$ cat config.mk
export PLATFORM = ihp-sg13g2
export DESIGN_NAME = pipe_control_unit
export DESIGN_NICKNAME = d
export VERILOG_FILES = /design/src/rtl/pipe_control_unit.sv
export SDC_FILE = /design/constraint.sdc
export NUM_CORES = 1
export LEC_CHECK = 0
export ABC_AREA = 1
export BUFFER_PORTS_ARGS = -buffer_cell sg13g2_buf_2
export CORE_ASPECT_RATIO = 1.4
export CORE_UTILIZATION = 46
export CTS_BUF_LIST = sg13g2_buf_16
export DETAILED_ROUTE_END_ITERATION = 10
export PLACE_DENSITY = 0.75
export RECOVER_POWER = 25
export SETUP_SLACK_MARGIN = 0.15
export SLEW_MARGIN = 0
export SYNTH_ARGS = -nofsm -noshare
export SYNTH_HDL_FRONTEND = slang
export SYNTH_SLANG_ARGS = --single-unit
$ cat constraint.sdc
create_clock -name clk -period 0.9 [get_ports clk]
set_input_delay 0.135 -clock clk [delete_from_list [all_inputs] [get_ports clk]]
set_output_delay 0.135 -clock clk [all_outputs]
set_load 0.02 [all_outputs]
$ cat src/rtl/pipe_control_unit.sv
// ---------------------------------------------------------------------------
// PipeControlUnit -- registered decode/control stage of the pipelined core.
//
// Decodes OPCODE/FUNC of the instruction in ID and registers the resulting
// control bundle into the ID/EX boundary. Branches and jumps are resolved
// from the EX copy of the bundle. A taken branch or jump squashes the
// instruction currently sitting in ID. A return-address stack serves
// JAL/RET pairs.
//
// Optional feature macro: PIPE_CTRL_RAS_EN
//   defined   -> circular return-address stack of RAS_DEPTH entries with
//                sticky overflow/underflow flags
//   undefined -> ret_addr is a single register loaded by each committing
//                JAL; both sticky flags read 0
//
// Ports:
//   clk, rst            core clock, synchronous active-high reset
//   in_valid            ID holds a valid instruction
//   OPCODE, FUNC        instruction fields of the ID instruction
//   pc_plus1            PC+1 of the ID instruction
//   ALU_Z               ALU zero flag of the instruction in EX
//   stall               hold ID/EX register and RAS
//   out_valid           EX slot holds a valid instruction
//   ALU_OP ... RF_D_SEL registered datapath controls
//   PC_SEL              0=PC+1, 1=branch, 2=jump, 3=return (combinational)
//   flush               squash the instruction currently in ID
//   ret_addr            RET target (top of stack)
//   link_addr           registered pc_plus1 of the EX instruction
//   illegal             EX instruction was undecodable
//   ras_overflow/underflow  sticky stack error flags
// ---------------------------------------------------------------------------
module pipe_control_unit #(
    parameter int ADDR_W    = 16,
    parameter int RAS_DEPTH = 8,
    parameter int ALU_OP_W  = 5
) (
    input  logic                clk,
    input  logic                rst,
    input  logic                in_valid,
    input  logic [5:0]          OPCODE,
    input  logic [5:0]          FUNC,
    input  logic [ADDR_W-1:0]   pc_plus1,
    input  logic                ALU_Z,
    input  logic                stall,
    output logic                out_valid,
    output logic [ALU_OP_W-1:0] ALU_OP,
    output logic                RF_WE,
    output logic                DM_WE,
    output logic                A_SEL,
    output logic                B_SEL,
    output logic                DM_ADDR_SEL,
    output logic [1:0]          RD_SEL,
    output logic [1:0]          RF_D_SEL,
    output logic [1:0]          PC_SEL,
    output logic                flush,
    output logic [ADDR_W-1:0]   ret_addr,
    output logic [ADDR_W-1:0]   link_addr,
    output logic                illegal,
    output logic                ras_overflow,
    output logic                ras_underflow
);

    // Control-flow class of an instruction, carried alongside the control
    // bundle so EX can resolve PC_SEL and drive the stack without re-decoding.
    typedef enum logic [2:0] {
        K_NONE,
        K_BEQ,
        K_BNE,
        K_JMP,
        K_JAL,
        K_RET
    } ctrl_kind_t;

    ctrl_kind_t          d_kind;
    ctrl_kind_t          ex_kind;
    logic [ALU_OP_W-1:0] d_alu_op;
    logic                d_rf_we;
    logic                d_dm_we;
    logic                d_a_sel;
    logic                d_b_sel;
    logic                d_dm_addr_sel;
    logic [1:0]          d_rd_sel;
    logic [1:0]          d_rf_d_sel;
    logic                d_illegal;
    logic [1:0]          pc_sel_c;
    logic                ras_commit;
    logic                ras_push;

    // Decode of the ID instruction. Everything defaults to "no effect" so an
    // undecodable instruction falls out with all enables low and only the
    // illegal flag raised. A_SEL is part of the bundle but no current
    // instruction selects the alternate A operand.
    always_comb begin
        d_kind        = K_NONE;
        d_alu_op      = '0;
        d_rf_we       = 1'b0;
        d_dm_we       = 1'b0;
        d_a_sel       = 1'b0;
        d_b_sel       = 1'b0;
        d_dm_addr_sel = 1'b0;
        d_rd_sel      = 2'd0;
        d_rf_d_sel    = 2'd0;
        d_illegal     = 1'b0;
        case (OPCODE[5:4])
            2'd0: begin
                if (FUNC <= 6'd8) begin
                    d_rf_we  = 1'b1;
                    d_alu_op = ALU_OP_W'(FUNC);
                end else begin
                    d_illegal = 1'b1;
                end
            end
            2'd2: begin
                case (OPCODE[3:0])
                    4'd0, 4'd1, 4'd2, 4'd3, 4'd4, 4'd5, 4'd6: begin
                        d_rf_we  = 1'b1;
                        d_b_sel  = 1'b1;
                        d_rd_sel = 2'd1;
                        case (OPCODE[3:0])
                            4'd5:    d_alu_op = ALU_OP_W'(9);
                            4'd6:    d_alu_op = ALU_OP_W'(10);
                            default: d_alu_op = ALU_OP_W'(OPCODE[3:0]);
                        endcase
                    end
                    4'd7: begin
                        d_rf_we    = 1'b1;
                        d_rd_sel   = 2'd1;
                        d_rf_d_sel = 2'd1;
                        d_alu_op   = ALU_OP_W'(11);
                    end
                    4'd8: begin
                        d_dm_we  = 1'b1;
                        d_alu_op = ALU_OP_W'(12);
                    end
                    4'd9: begin
                        d_rf_we       = 1'b1;
                        d_b_sel       = 1'b1;
                        d_rd_sel      = 2'd1;
                        d_rf_d_sel    = 2'd1;
                        d_dm_addr_sel = 1'b1;
                        d_alu_op      = ALU_OP_W'(13);
                    end
                    4'd10: begin
                        d_dm_we       = 1'b1;
                        d_dm_addr_sel = 1'b1;
                        d_alu_op      = ALU_OP_W'(14);
                    end
                    4'd11: begin
                        d_kind   = K_BEQ;
                        d_alu_op = ALU_OP_W'(1);
                    end
                    4'd12: begin
                        d_kind   = K_BNE;
                        d_alu_op = ALU_OP_W'(1);
                    end
                    default: d_illegal = 1'b1;
                endcase
            end
            2'd1: begin
                case (OPCODE[3:0])
                    4'd0: d_kind = K_JMP;
                    4'd1: begin
                        d_kind     = K_JAL;
                        d_rf_we    = 1'b1;
                        d_rd_sel   = 2'd2;
                        d_rf_d_sel = 2'd2;
                        d_alu_op   = ALU_OP_W'(16);
                    end
                    4'd2: begin
                        d_kind   = K_RET;
                        d_alu_op = ALU_OP_W'(17);
                    end
                    default: d_illegal = 1'b1;
                endcase
            end
            default: d_illegal = 1'b1;
        endcase
    end

    // ID/EX boundary register. A stall freezes it entirely; a missing ID
    // instruction or a flush from EX loads a bubble so the wrong-path
    // instruction never reaches EX.
    always_ff @(posedge clk) begin
        if (rst) begin
            out_valid   <= 1'b0;
            ALU_OP      <= '0;
            RF_WE       <= 1'b0;
            DM_WE       <= 1'b0;
            A_SEL       <= 1'b0;
            B_SEL       <= 1'b0;
            DM_ADDR_SEL <= 1'b0;
            RD_SEL      <= 2'd0;
            RF_D_SEL    <= 2'd0;
            link_addr   <= '0;
            illegal     <= 1'b0;
            ex_kind     <= K_NONE;
        end else if (!stall) begin
            if (!in_valid || flush) begin
                out_valid   <= 1'b0;
                ALU_OP      <= '0;
                RF_WE       <= 1'b0;
                DM_WE       <= 1'b0;
                A_SEL       <= 1'b0;
                B_SEL       <= 1'b0;
                DM_ADDR_SEL <= 1'b0;
                RD_SEL      <= 2'd0;
                RF_D_SEL    <= 2'd0;
                link_addr   <= '0;
                illegal     <= 1'b0;
                ex_kind     <= K_NONE;
            end else begin
                out_valid   <= 1'b1;
                ALU_OP      <= d_alu_op;
                RF_WE       <= d_rf_we;
                DM_WE       <= d_dm_we;
                A_SEL       <= d_a_sel;
                B_SEL       <= d_b_sel;
                DM_ADDR_SEL <= d_dm_addr_sel;
                RD_SEL      <= d_rd_sel;
                RF_D_SEL    <= d_rf_d_sel;
                link_addr   <= pc_plus1;
                illegal     <= d_illegal;
                ex_kind     <= d_kind;
            end
        end
    end

    // Branch/jump resolution for the EX instruction. Nothing redirects the
    // PC while EX is empty or the pipe is stalled, which also keeps flush low.
    always_comb begin
        pc_sel_c = 2'd0;
        if (out_valid && !stall) begin
            case (ex_kind)
                K_BEQ:        pc_sel_c = ALU_Z  ? 2'd1 : 2'd0;
                K_BNE:        pc_sel_c = !ALU_Z ? 2'd1 : 2'd0;
                K_JMP, K_JAL: pc_sel_c = 2'd2;
                K_RET:        pc_sel_c = 2'd3;
                default:      pc_sel_c = 2'd0;
            endcase
        end
    end

    assign PC_SEL     = pc_sel_c;
    assign flush      = (pc_sel_c != 2'd0);
    assign ras_commit = out_valid && !stall;
    assign ras_push   = ras_commit && (ex_kind == K_JAL);

`ifdef PIPE_CTRL_RAS_EN
    localparam int PTR_W = $clog2(RAS_DEPTH);
    localparam int CNT_W = PTR_W + 1;

    logic [ADDR_W-1:0] ras_mem [RAS_DEPTH];
    logic [PTR_W-1:0]  ras_ptr;
    logic [PTR_W-1:0]  ras_top;
    logic [CNT_W-1:0]  ras_count;
    logic              ras_pop;

    assign ras_pop = ras_commit && (ex_kind == K_RET);
    assign ras_top = ras_ptr - PTR_W'(1);

    // Circular return-address stack. ras_ptr is the next slot to write, so
    // a push on a full stack lands on the oldest entry and the count stays
    // saturated. A pop on an empty stack only records the underflow.
    always_ff @(posedge clk) begin
        if (rst) begin
            for (int i = 0; i < RAS_DEPTH; i++) begin
                ras_mem[i] <= '0;
            end
            ras_ptr       <= '0;
            ras_count     <= '0;
            ras_overflow  <= 1'b0;
            ras_underflow <= 1'b0;
        end else if (ras_push) begin
            ras_mem[ras_ptr] <= link_addr;
            ras_ptr          <= ras_ptr + PTR_W'(1);
            if (ras_count == CNT_W'(RAS_DEPTH)) begin
                ras_overflow <= 1'b1;
            end else begin
                ras_count <= ras_count + CNT_W'(1);
            end
        end else if (ras_pop) begin
            if (ras_count == '0) begin
                ras_underflow <= 1'b1;
            end else begin
                ras_count <= ras_count - CNT_W'(1);
                ras_ptr   <= ras_top;
            end
        end
    end

    assign ret_addr = (ras_count == '0) ? '0 : ras_mem[ras_top];
`else
    logic [ADDR_W-1:0] ret_q;

    // Without the stack, the return target is simply the link address of
    // the most recently committed JAL; RET does not disturb it.
    always_ff @(posedge clk) begin
        if (rst) begin
            ret_q <= '0;
        end else if (ras_push) begin
            ret_q <= link_addr;
        end
    end

    assign ret_addr      = ret_q;
    assign ras_overflow  = 1'b0;
    assign ras_underflow = 1'b0;
`endif

endmodule

==> run_results.csv, run 1 <==
group,metric,value,unit
run_status,run_status,"finished with violations",
run_status,violations,"setup timing",
pwr,finalPower,5.49,mW
drt,routed_wl,9940,um
sta,fin_crit,1.06,ns
critical_path,worstPathArrival,1.10,ns
drt,viasPerCell,4.92,
global_route,grtUsagemetal3,10.8,%
logic_synthesis,synth-compound-area-share,16.0,%
pwr,vdd_drop_max,0.00603,V
drt,drtIter0Drc,147,
cells_and_area,regArea,2360,sq um
cells_and_area,fin_nets,505,
sta,tns,-4.37,ns
cells_and_area,layout_commonest_cell,"buf_2",
cells_and_area,final_layout_size_suffix_gt1_share,24.9,%
global_route,grt_pass1_vias,2382,
logic_synthesis,seq_area_frac_synth,54.5,%
sta,holdWs,0.137,ns
placement,placed_cells,458,
critical_path,cp_data_required_time,0.94,ns
drt,ant_nets,0,
sta,hold_viol,0,
logic_synthesis,yosysWarnings,1,
global_route,metal4_usage,0,%
sta,worst_pin_slew,0.171,ns
sta,fin_skew,0.00453,ns
sta,post-route-period-util,118,%
logic_synthesis,yosys_most_used_dff,"dfrbpq_1",
clock_tree,numCtsBuffers,9,
sta,rsz0062_at_grt,"yes",
logic_synthesis,syn_area,4320,sq um
sta,maxSlewViolCount,0,
clock_tree,clk_pin_slew,0.02,ns
clock_tree,cts_buffer_depth,2,
placement,portBuffers,82,
cells_and_area,area_growth_syn_to_layout,49.2,%
clock_tree,clk_latency,0.16,ns
sta,drv_fanout,0,
sta,max-slew-margin-rel,93.2,%
critical_path,crit_chain,"inv_4, nand2_2, nand2_2, nand2_2, nand2_2, nand3_1, nor2_2, buf_8, buf_8, a22oi_1, nor2_1",
drt,dr.pass1.iters,4,
logic_synthesis,synth_cell_types,23,
die,dieWidth,117,um
critical_path,reg2reg_from,"ALU_OP[4]$_SDFFE_PP0N_",
worst_hold_path,worst_hold_path_type,"in2reg",
worst_hold_path,hold_path.startpoint,"rst",
clock_tree,clock_sinks,48,
logic_synthesis,synth_comb_area_leader,"simple AND/OR/NAND/NOR gates",
drt,drc,0,
die,start_util,48.3,%
cells_and_area,final_area,6440,sq um
global_route,top_usage_layer,"Metal2",
drt,wire_per_inst,20.8,um
pwr,p_per_area,852,nW/um^2
global_route,gr-total-overflow,0,
drt,vias,2347,
critical_path,cp-startpoint,"ALU_OP[4]$_SDFFE_PP0N_",
cells_and_area,multiInputGateArea,1600,sq um
logic_synthesis,synth_xor_area_share,0,%
global_route,grt_util_all_layers,7.98,%
logic_synthesis,syn_avg_cell_area,15.1,sq um
placement,place_ws,-0.205,ns
clock_tree,cts-root-buf,"buf_16",
critical_path,crit_fanout,5,
pwr,p_leak,201,nW
logic_synthesis,synthMuxAreaShare,0,%
cells_and_area,antenna_cells,0,
global_route,grt_antenna_before_repair,0,
sta,setup_slack,-0.164,ns
critical_path,cp-start-kind,"flip-flop",
global_route,grt_pass1_wl,15200,um
global_route,grt_use_metal2,22.9,%
critical_path,crit_type,"reg2reg",
die,fp.dieH,150,um
die,tapCellCount,0,
logic_synthesis,syn_inst,286,
critical_path,critPathCaptureType,"flip-flop",
cells_and_area,final_cell_mix,"buf_2, buf_1, tiehi",
cells_and_area,fillers,431,
die,io_pins,86,
die,die_area,17500,sq um
critical_path,crit_path_max_incr_delay,0.20,ns
sta,max_freq,0.940,GHz
die,row_count,29,
flow_run,drv_cap,0,
sta,finalSetupViolCount,50,
placement,gp_congestion,0.492,
clock_tree,cts_tree,"built",
die,core-area,8940,sq um
critical_path,cp_common_cell,"nand2_2",
cells_and_area,utilization,72.0,%
placement,dpl_cell_area,5740,sq um
critical_path,cpMaxStageDelayCell,"dfrbpq_2",
clock_tree,cts_max_level,3,
logic_synthesis,ys_ff_latch,48,
placement,hpwl,7850,um
cells_and_area,final_cells,477,
global_route,grt_max_degree,9,
logic_synthesis,synthSimpleGateAreaFrac,19.7,%
[worst max-delay path: cells and delay by family (launching register included)]
kind                   cells  cell delay (ns)
AOI/OAI and AO/OA          1             0.08
buffers and inverters      3             0.22
DFF                        1             0.20
and+or+nand+nor            7             0.42
[logic make-up (layout without fill, tap and decap cells)]
logic type | Yosys count | count (layout)
compound gates | 72 | 72
buf+inv | 57 | 199
simple gates | 107 | 107
flops | 48 | 48
other cells | 2 | 51
[registers in the layout (all words and copies together), names as in the netlist]
name         flops
RF_WE            1
B_SEL            1
out_valid        1
DM_WE            1
RF_D_SEL         1
RD_SEL           2
ex_kind          2
ALU_OP           5
ret_addr        16
DM_ADDR_SEL      1
illegal          1
link_addr       16
[final timing paths]
check	end	slack, ns	cells past startpoint
worst max-delay path	link_addr[6]$_SDFFE_PP0N_	-0.16	11
worst max register to register	link_addr[6]$_SDFFE_PP0N_	-0.16	11
worst min-delay path	link_addr[8]$_SDFFE_PP0N_	0.14	2
worst min register to register	ret_addr[11]$_SDFFE_PP0P_	0.28	2
[layer usage]
| metal | wire length (um) | vias to the layer above |
|---|---|---|
| Metal1 | - | 1311 |
| Metal2 | 6060 | 990 |
| Metal3 | 3630 | 46 |
| Metal4 | 244 | 0 |
| Metal5 | 0 | - |
[synthesized netlist by cell type (3+ instances only)]
cell type / count / area share, %
nor3_1: 7 / 1.5
nand3_1: 9 / 1.9
nor2_1: 44 / 7.4
a22oi_1: 22 / 5.5
inv_1: 36 / 4.5
buf_1: 15 / 2.5
nor2b_1: 5 / 1.1
a21oi_1: 26 / 5.5
nand2_1: 32 / 5.4
buf_8: 3 / 1.6
o21ai_1: 24 / 5.0
dfrbpq_1: 48 / 54
[layout make-up]
class | count | share of cell area, %
Timing Repair Buffer | 147 | 22.7
Clock inverter | 7 | 0.592
Sequential cell | 48 | 36.6
Multi-Input combinational cell | 179 | 24.8
Inverter | 36 | 3.18
Tie cell | 51 | 5.75
Clock buffer | 9 | 6.34
[where the power goes]
group          internal, mW  switching (mW)  total, mW
clock                  1.48           0.676       2.15
combinational         0.157           0.217      0.373
sequential             2.94          0.0182       2.96
total                  4.58           0.910       5.49
[timing repair]
item                                    4_1_cts  5_1_grt
endpoints found under the setup margin       51       51
pin swaps                                     5        7
resized for setup                            16       13
setup buffers                                 2        1
hold buffers                                  0        0
(Power assumes the default switching activity.)
==> run 2, diff against run 1 <==
--- a/config.mk
+++ b/config.mk
@@ -11,6 +11,7 @@
 export CORE_UTILIZATION = 46
 export CTS_BUF_LIST = sg13g2_buf_16
 export DETAILED_ROUTE_END_ITERATION = 10
+export MAX_ROUTING_LAYER = Metal4
 export PLACE_DENSITY = 0.75
 export RECOVER_POWER = 25
 export SETUP_SLACK_MARGIN = 0.15
==> run 2 against run 1 <==
Compared with the run above:
- non-clock buffer count is the same
- global-route usage is 3.2 points higher
- the flow still finishes with violations (setup timing)
- critical path depth is the same
- critical path type unchanged
- sequential power is essentially flat
- wire length is 0.25% lower
- core utilization did not move
- flip-flop and latch count unchanged
- critical endpoint unchanged
- clock skew about the same
==> run_results.csv, run 2 (synthesized netlist as in run 1, its figures left out) <==
group,metric,value,unit
critical_path,cp-endpoint,"link_addr[6]$_SDFFE_PP0N_",
critical_path,ff2ff_path_depth,11,
pwr,p_int,4.58,mW
placement,place_ws,-0.205,ns
critical_path,r2r_end,"link_addr[6]$_SDFFE_PP0N_",
sta,fin_crit,1.06,ns
clock_tree,hold_buffers,0,
pwr,p_leak,201,nW
cells_and_area,layout_commonest_cell,"buf_2",
pwr,finalPower,5.48,mW
pwr,p_seq_share,54.0,%
sta,tns,-4.42,ns
die,core-area,8940,sq um
cells_and_area,final_area,6440,sq um
clock_tree,cts_max_level,3,
clock_tree,clk_latency,0.16,ns
sta,hold_viol,0,
run_status,violations,"setup timing",
placement,portBuffers,82,
drt,viasPerCell,4.91,
critical_path,critPathCaptureType,"flip-flop",
drt,vias,2344,
pwr,p_comb_share,6.8,%
sta,max-slew-margin-rel,93.0,%
die,dieWidth,117,um
drt,routed-wl-metal4,323,um
clock_tree,clock_sinks,48,
cells_and_area,final_layout_size_suffix_gt1_share,24.9,%
global_route,grt_antenna_before_repair,0,
sta,max_freq,0.942,GHz
clock_tree,cts_tree,"built",
cells_and_area,area_growth_syn_to_layout,49.2,%
global_route,grt_pass1_wl,15200,um
critical_path,cp_data_required_time,0.94,ns
global_route,gr-total-overflow,0,
sta,rsz0062_at_grt,"yes",
die,fp.dieH,150,um
sta,setup_slack,-0.162,ns
drt,wl_metal3,3600,um
sta,maxSlewViolCount,0,
die,die_area,17500,sq um
pwr,p_sw_share,16.5,%
critical_path,reg2reg_from,"ALU_OP[4]$_SDFFE_PP0N_",
clock_tree,cts-root-buf,"buf_16",
drt,routed_wl,9910,um
pwr,p_switching,0.907,mW
placement,gp_congestion,0.609,
critical_path,worstPathArrival,1.10,ns
sta,fin_skew,0.00447,ns
cells_and_area,antenna_cells,0,
pwr,p_clk_share,39.2,%
sta,finalSetupViolCount,50,
sta,worst_pin_slew,0.176,ns
die,start_util,48.3,%
pwr,vdd_drop_max,0.00604,V
pwr,p_per_area,851,nW/um^2
drt,ant_nets,0,
cells_and_area,fin_nets,505,
sta,drv_fanout,0,
drt,wire_per_inst,20.8,um
die,io_pins,86,
worst_hold_path,worst_hold_path_type,"in2reg",
global_route,grt_pass1_vias,2412,
critical_path,cp-start-kind,"flip-flop",
placement,hpwl,7850,um
clock_tree,numCtsBuffers,9,
global_route,grt_max_degree,9,
global_route,grt_util_all_layers,11.2,%
clock_tree,cts_buffer_depth,2,
drt,drc,0,
drt,wl_metal2,5980,um
critical_path,crit_fanout,5,
critical_path,ff2ff_setup_slack,-0.16,ns
flow_run,drv_cap,0,
cells_and_area,utilization,72.0,%
sta,post-route-period-util,118,%
cells_and_area,final_cell_mix,"buf_2, buf_1, tiehi",
placement,dpl_cell_area,5740,sq um
critical_path,cp-startpoint,"ALU_OP[4]$_SDFFE_PP0N_",
critical_path,crit_type,"reg2reg",
clock_tree,clk_pin_slew,0.02,ns
die,row_count,29,
drt,drtIter0Drc,138,
run_status,run_status,"finished with violations",
die,tapCellCount,0,
drt,dr.pass1.iters,4,
[run 2: cell counts in the layout (fill, tap and decap cells not counted)]
No cell type changed its count.
[run 2: worst min path at each step]
stage                              from                         to  cells after the start  slack, ns
2_1_floorplan               pc_plus1[0]  link_addr[0]$_SDFFE_PP0N_                      2       0.26
3_3_place_gp   ret_addr[5]$_SDFFE_PP0P_   ret_addr[5]$_SDFFE_PP0P_                      2       0.27
3_5_place_dp   ret_addr[3]$_SDFFE_PP0P_   ret_addr[3]$_SDFFE_PP0P_                      2       0.28
4_1_cts                             rst  link_addr[8]$_SDFFE_PP0N_                      2       0.12
5_1_grt                             rst  link_addr[8]$_SDFFE_PP0N_                      2       0.14
6_report                            rst  link_addr[8]$_SDFFE_PP0N_                      2       0.14
[run 2: through the flow]
stage               hold slack (ns)  std cells
global placement              0.273        458
detailed placement            0.278        458
finish                        0.138        477
CTS                           0.125        476
global route                  0.138        477
floorplan                     0.258        335
[run 2: power by group through the flow]
stage	Sequential, mW	Combinational, mW	Clock (mW)
final	2.96	0.373	2.15
after CTS	2.96	0.341	2.19
after global routing	2.96	0.415	2.26
after detailed placement	2.98	0.330	0
after floorplan	3.00	0.166	0
after global placement	2.98	0.324	0
[run 2: final cells by class]
class / count / area [sq um]
Sequential cell: 48 / 2360
Fill cell: 431 / 2500
Timing Repair Buffer: 147 / 1460
Multi-Input combinational cell: 179 / 1600
Clock buffer: 9 / 408
Clock inverter: 7 / 38.1
Inverter: 36 / 205
Tie cell: 51 / 370
[run 2: layer usage]
layer	track usage [%]	share of wire [%]
Metal5	-	0
Metal4	0.167	3.3
Metal3	10.7	36
Metal2	22.8	60
[run 2: timing repair]
| action | CTS | global route |
|---|---|---|
| setup endpoints to repair | 51 | 51 |
| gates resized for setup | 16 | 13 |
| pin swaps | 5 | 7 |
| setup buffers | 2 | 1 |
[run 2: worst max-delay path: stages, from the launching register on]
cell and delay, ns:
dfrbpq_2 0.20, inv_4 0.03, nand2_2 0.04, nand2_2 0.03, nand2_2 0.04, nand2_2 0.03
nand3_1 0.11, nor2_2 0.10, buf_8 0.11, buf_8 0.08, a22oi_1 0.08, nor2_1 0.07
==> run 3, diff against run 2 <==
--- a/config.mk
+++ b/config.mk
@@ -14,8 +14,8 @@
 export MAX_ROUTING_LAYER = Metal4
 export PLACE_DENSITY = 0.75
 export RECOVER_POWER = 25
-export SETUP_SLACK_MARGIN = 0.15
 export SLEW_MARGIN = 0
 export SYNTH_ARGS = -nofsm -noshare
 export SYNTH_HDL_FRONTEND = slang
 export SYNTH_SLANG_ARGS = --single-unit
+export TNS_END_PERCENT = 100
==> run 3 against run 2 <==
Compared with the run above:
- the flow still finishes with violations (setup timing)
- register-to-register slack about the same
- combinational power down 2%
- die area did not move
- total power decreased by 0.49%
==> run_results.csv, run 3 (synthesized netlist as in run 1, its figures left out) <==
group,metric,value,unit
placement,placed_cells,461,
sta,max-slew-margin-rel,92.8,%
worst_hold_path,worst_hold_path_type,"in2reg",
cells_and_area,fin_nets,508,
pwr,p_clk_share,39.0,%
cells_and_area,area_growth_syn_to_layout,48.5,%
critical_path,crit_path_max_incr_delay,0.21,ns
drt,dr.pass1.iters,4,
placement,hpwl,7990,um
placement,portBuffers,82,
sta,maxSlewViolCount,0,
clock_tree,cts_max_level,3,
clock_tree,clk_latency,0.16,ns
sta,drv_fanout,0,
global_route,grt_max_degree,9,
pwr,p_leak,198,nW
sta,rsz0062_at_grt,"yes",
clock_tree,hold_buffers,0,
worst_hold_path,hold_depth,2,
global_route,top_usage_layer,"Metal2",
sta,fin_skew,0.00528,ns
clock_tree,cts-root-buf,"buf_16",
sta,hold_viol,0,
die,start_util,48.3,%
sta,finalSetupViolCount,50,
sta,holdWs,0.130,ns
cells_and_area,final_cell_mix,"buf_2, buf_1, tiehi",
pwr,finalPower,5.46,mW
critical_path,cpMaxStageDelayCell,"dfrbpq_2",
clock_tree,numCtsBuffers,9,
critical_path,crit_chain,"nand2_2, and2_1, nand2_2, nand3_1, buf_2, buf_8, buf_1, nor2_2, nand2_2, a21oi_2",
die,core-area,8940,sq um
pwr,p_seq_share,54.3,%
pwr,p_sw_share,16.3,%
die,die_area,17500,sq um
placement,dpl_cell_area,5770,sq um
sta,max_freq,0.934,GHz
critical_path,path_buf_inv,3,
flow_run,drv_cap,0,
drt,drtIter0Drc,117,
critical_path,crit_family,"simple AND/OR/NAND/NOR gates",
cells_and_area,final_cells,480,
sta,setup_slack,-0.171,ns
critical_path,worstPathArrival,1.11,ns
critical_path,crit_fanout,6,
cells_and_area,final_area,6410,sq um
die,io_pins,86,
pwr,vdd_drop_max,0.00919,V
clock_tree,cts_tree,"built",
run_status,run_status,"finished with violations",
critical_path,critPathCaptureType,"flip-flop",
global_route,grt_use_metal2,24.3,%
pwr,p_per_area,851,nW/um^2
drt,vias,2403,
cells_and_area,layout_commonest_cell,"buf_2",
global_route,gr-total-overflow,0,
die,tapCellCount,0,
clock_tree,clock_sinks,48,
global_route,grt_util_all_layers,11.2,%
drt,viasPerCell,5.01,
global_route,grt_pass1_wl,15300,um
drt,wire_per_inst,20.9,um
pwr,p_int,4.57,mW
critical_path,path_depth,10,
drt,routed_wl,10000,um
cells_and_area,fillers,461,
sta,fin_crit,1.07,ns
critical_path,crit_type,"reg2reg",
clock_tree,cts_buffer_depth,2,
pwr,p_comb_share,6.7,%
global_route,grt_pass1_vias,2342,
critical_path,cp_data_required_time,0.94,ns
cells_and_area,final_layout_size_suffix_gt1_share,27.1,%
critical_path,cp-start-kind,"flip-flop",
die,row_count,29,
sta,worst_pin_slew,0.182,ns
critical_path,cp_common_cell,"nand2_2",
placement,gp_congestion,0.631,
drt,drc,0,
die,fp.dieH,150,um
die,dieWidth,117,um
pwr,p_switching,0.889,mW
sta,post-route-period-util,119,%
critical_path,ff2ff_path_depth,10,
cells_and_area,antenna_cells,0,
global_route,grt_antenna_before_repair,0,
drt,ant_nets,0,
clock_tree,clk_pin_slew,0.02,ns
run_status,violations,"setup timing",
global_route,grtUsagemetal3,9.75,%
global_route,metal4_usage,0,%
[run 3: power by group through the flow]
| stage | logic (mW) | registers [mW] | clock network [mW] |
|---|---|---|---|
| 6_report | 0.365 | 2.96 | 2.13 |
| 3_3_place_gp | 0.327 | 2.98 | 0 |
| 5_1_grt | 0.405 | 2.96 | 2.23 |
| 3_5_place_dp | 0.334 | 2.98 | 0 |
| 2_1_floorplan | 0.166 | 3.00 | 0 |
| 4_1_cts | 0.349 | 2.96 | 2.16 |
[run 3: path summary, 6_finish.rpt]
path	from	to	slack [ns]
setup / recovery	ex_kind[1]$_SDFFE_PP0N_	RF_WE$_SDFFE_PP0N_	-0.17
hold / removal	rst	ex_kind[0]$_SDFFE_PP0N_	0.13
setup reg to reg	ex_kind[1]$_SDFFE_PP0N_	RF_WE$_SDFFE_PP0N_	-0.17
hold reg to reg	ret_addr[13]$_SDFFE_PP0P_	ret_addr[13]$_SDFFE_PP0P_	0.28
[run 3: timing repair]
item,4_1_cts,5_1_grt
gates resized for setup,17,16
hold endpoints to repair,0,0
setup buffers,3,2
pin swaps,10,13
endpoints found under the setup margin,46,51
[run 3: final cells by class]
cell class	instances	area [sq um]	share of cell area [%]
multi-input combinational	179	1620	25.2
clock buffer	9	408	6.37
tie	51	370	5.77
inverter	36	205	3.20
clock inverter	7	38.1	0.594
sequential	48	2360	36.8
timing repair buffer	150	1420	22.1
[run 3: worst reg2reg max path, stage delays in order, from the launching register on]
cell and delay, ns:
dfrbpq_2 0.21, nand2_2 0.06, and2_1 0.09, nand2_2 0.04
nand3_1 0.11, buf_2 0.11, buf_8 0.08, buf_1 0.07
nor2_2 0.06, nand2_2 0.05, a21oi_2 0.06
[run 3: routing by layer]
| layer | share of wire (%) | vias up | routed length [um] |
|---|---|---|---|
| Metal5 | 0 | - | 0 |
| Metal4 | 2.7 | 0 | 267 |
| Metal3 | 35 | 57 | 3550 |
| Metal2 | 62 | 1033 | 6220 |
| Metal1 | - | 1313 | - |
[run 3: stage by stage]
| step | setup slack (ns) | util (%) | setup TNS, ns |
|---|---|---|---|
| final | -0.171 | 71.7 | -4.98 |
| after global routing | -0.235 | 71.7 | -8.69 |
| after CTS | -0.156 | 70.9 | -4.31 |
| after detailed placement | -0.157 | 64.5 | -3.93 |
| after global placement | -0.128 | 64.5 | -3.09 |
| after floorplan | -0.0772 | - | -1.53 |
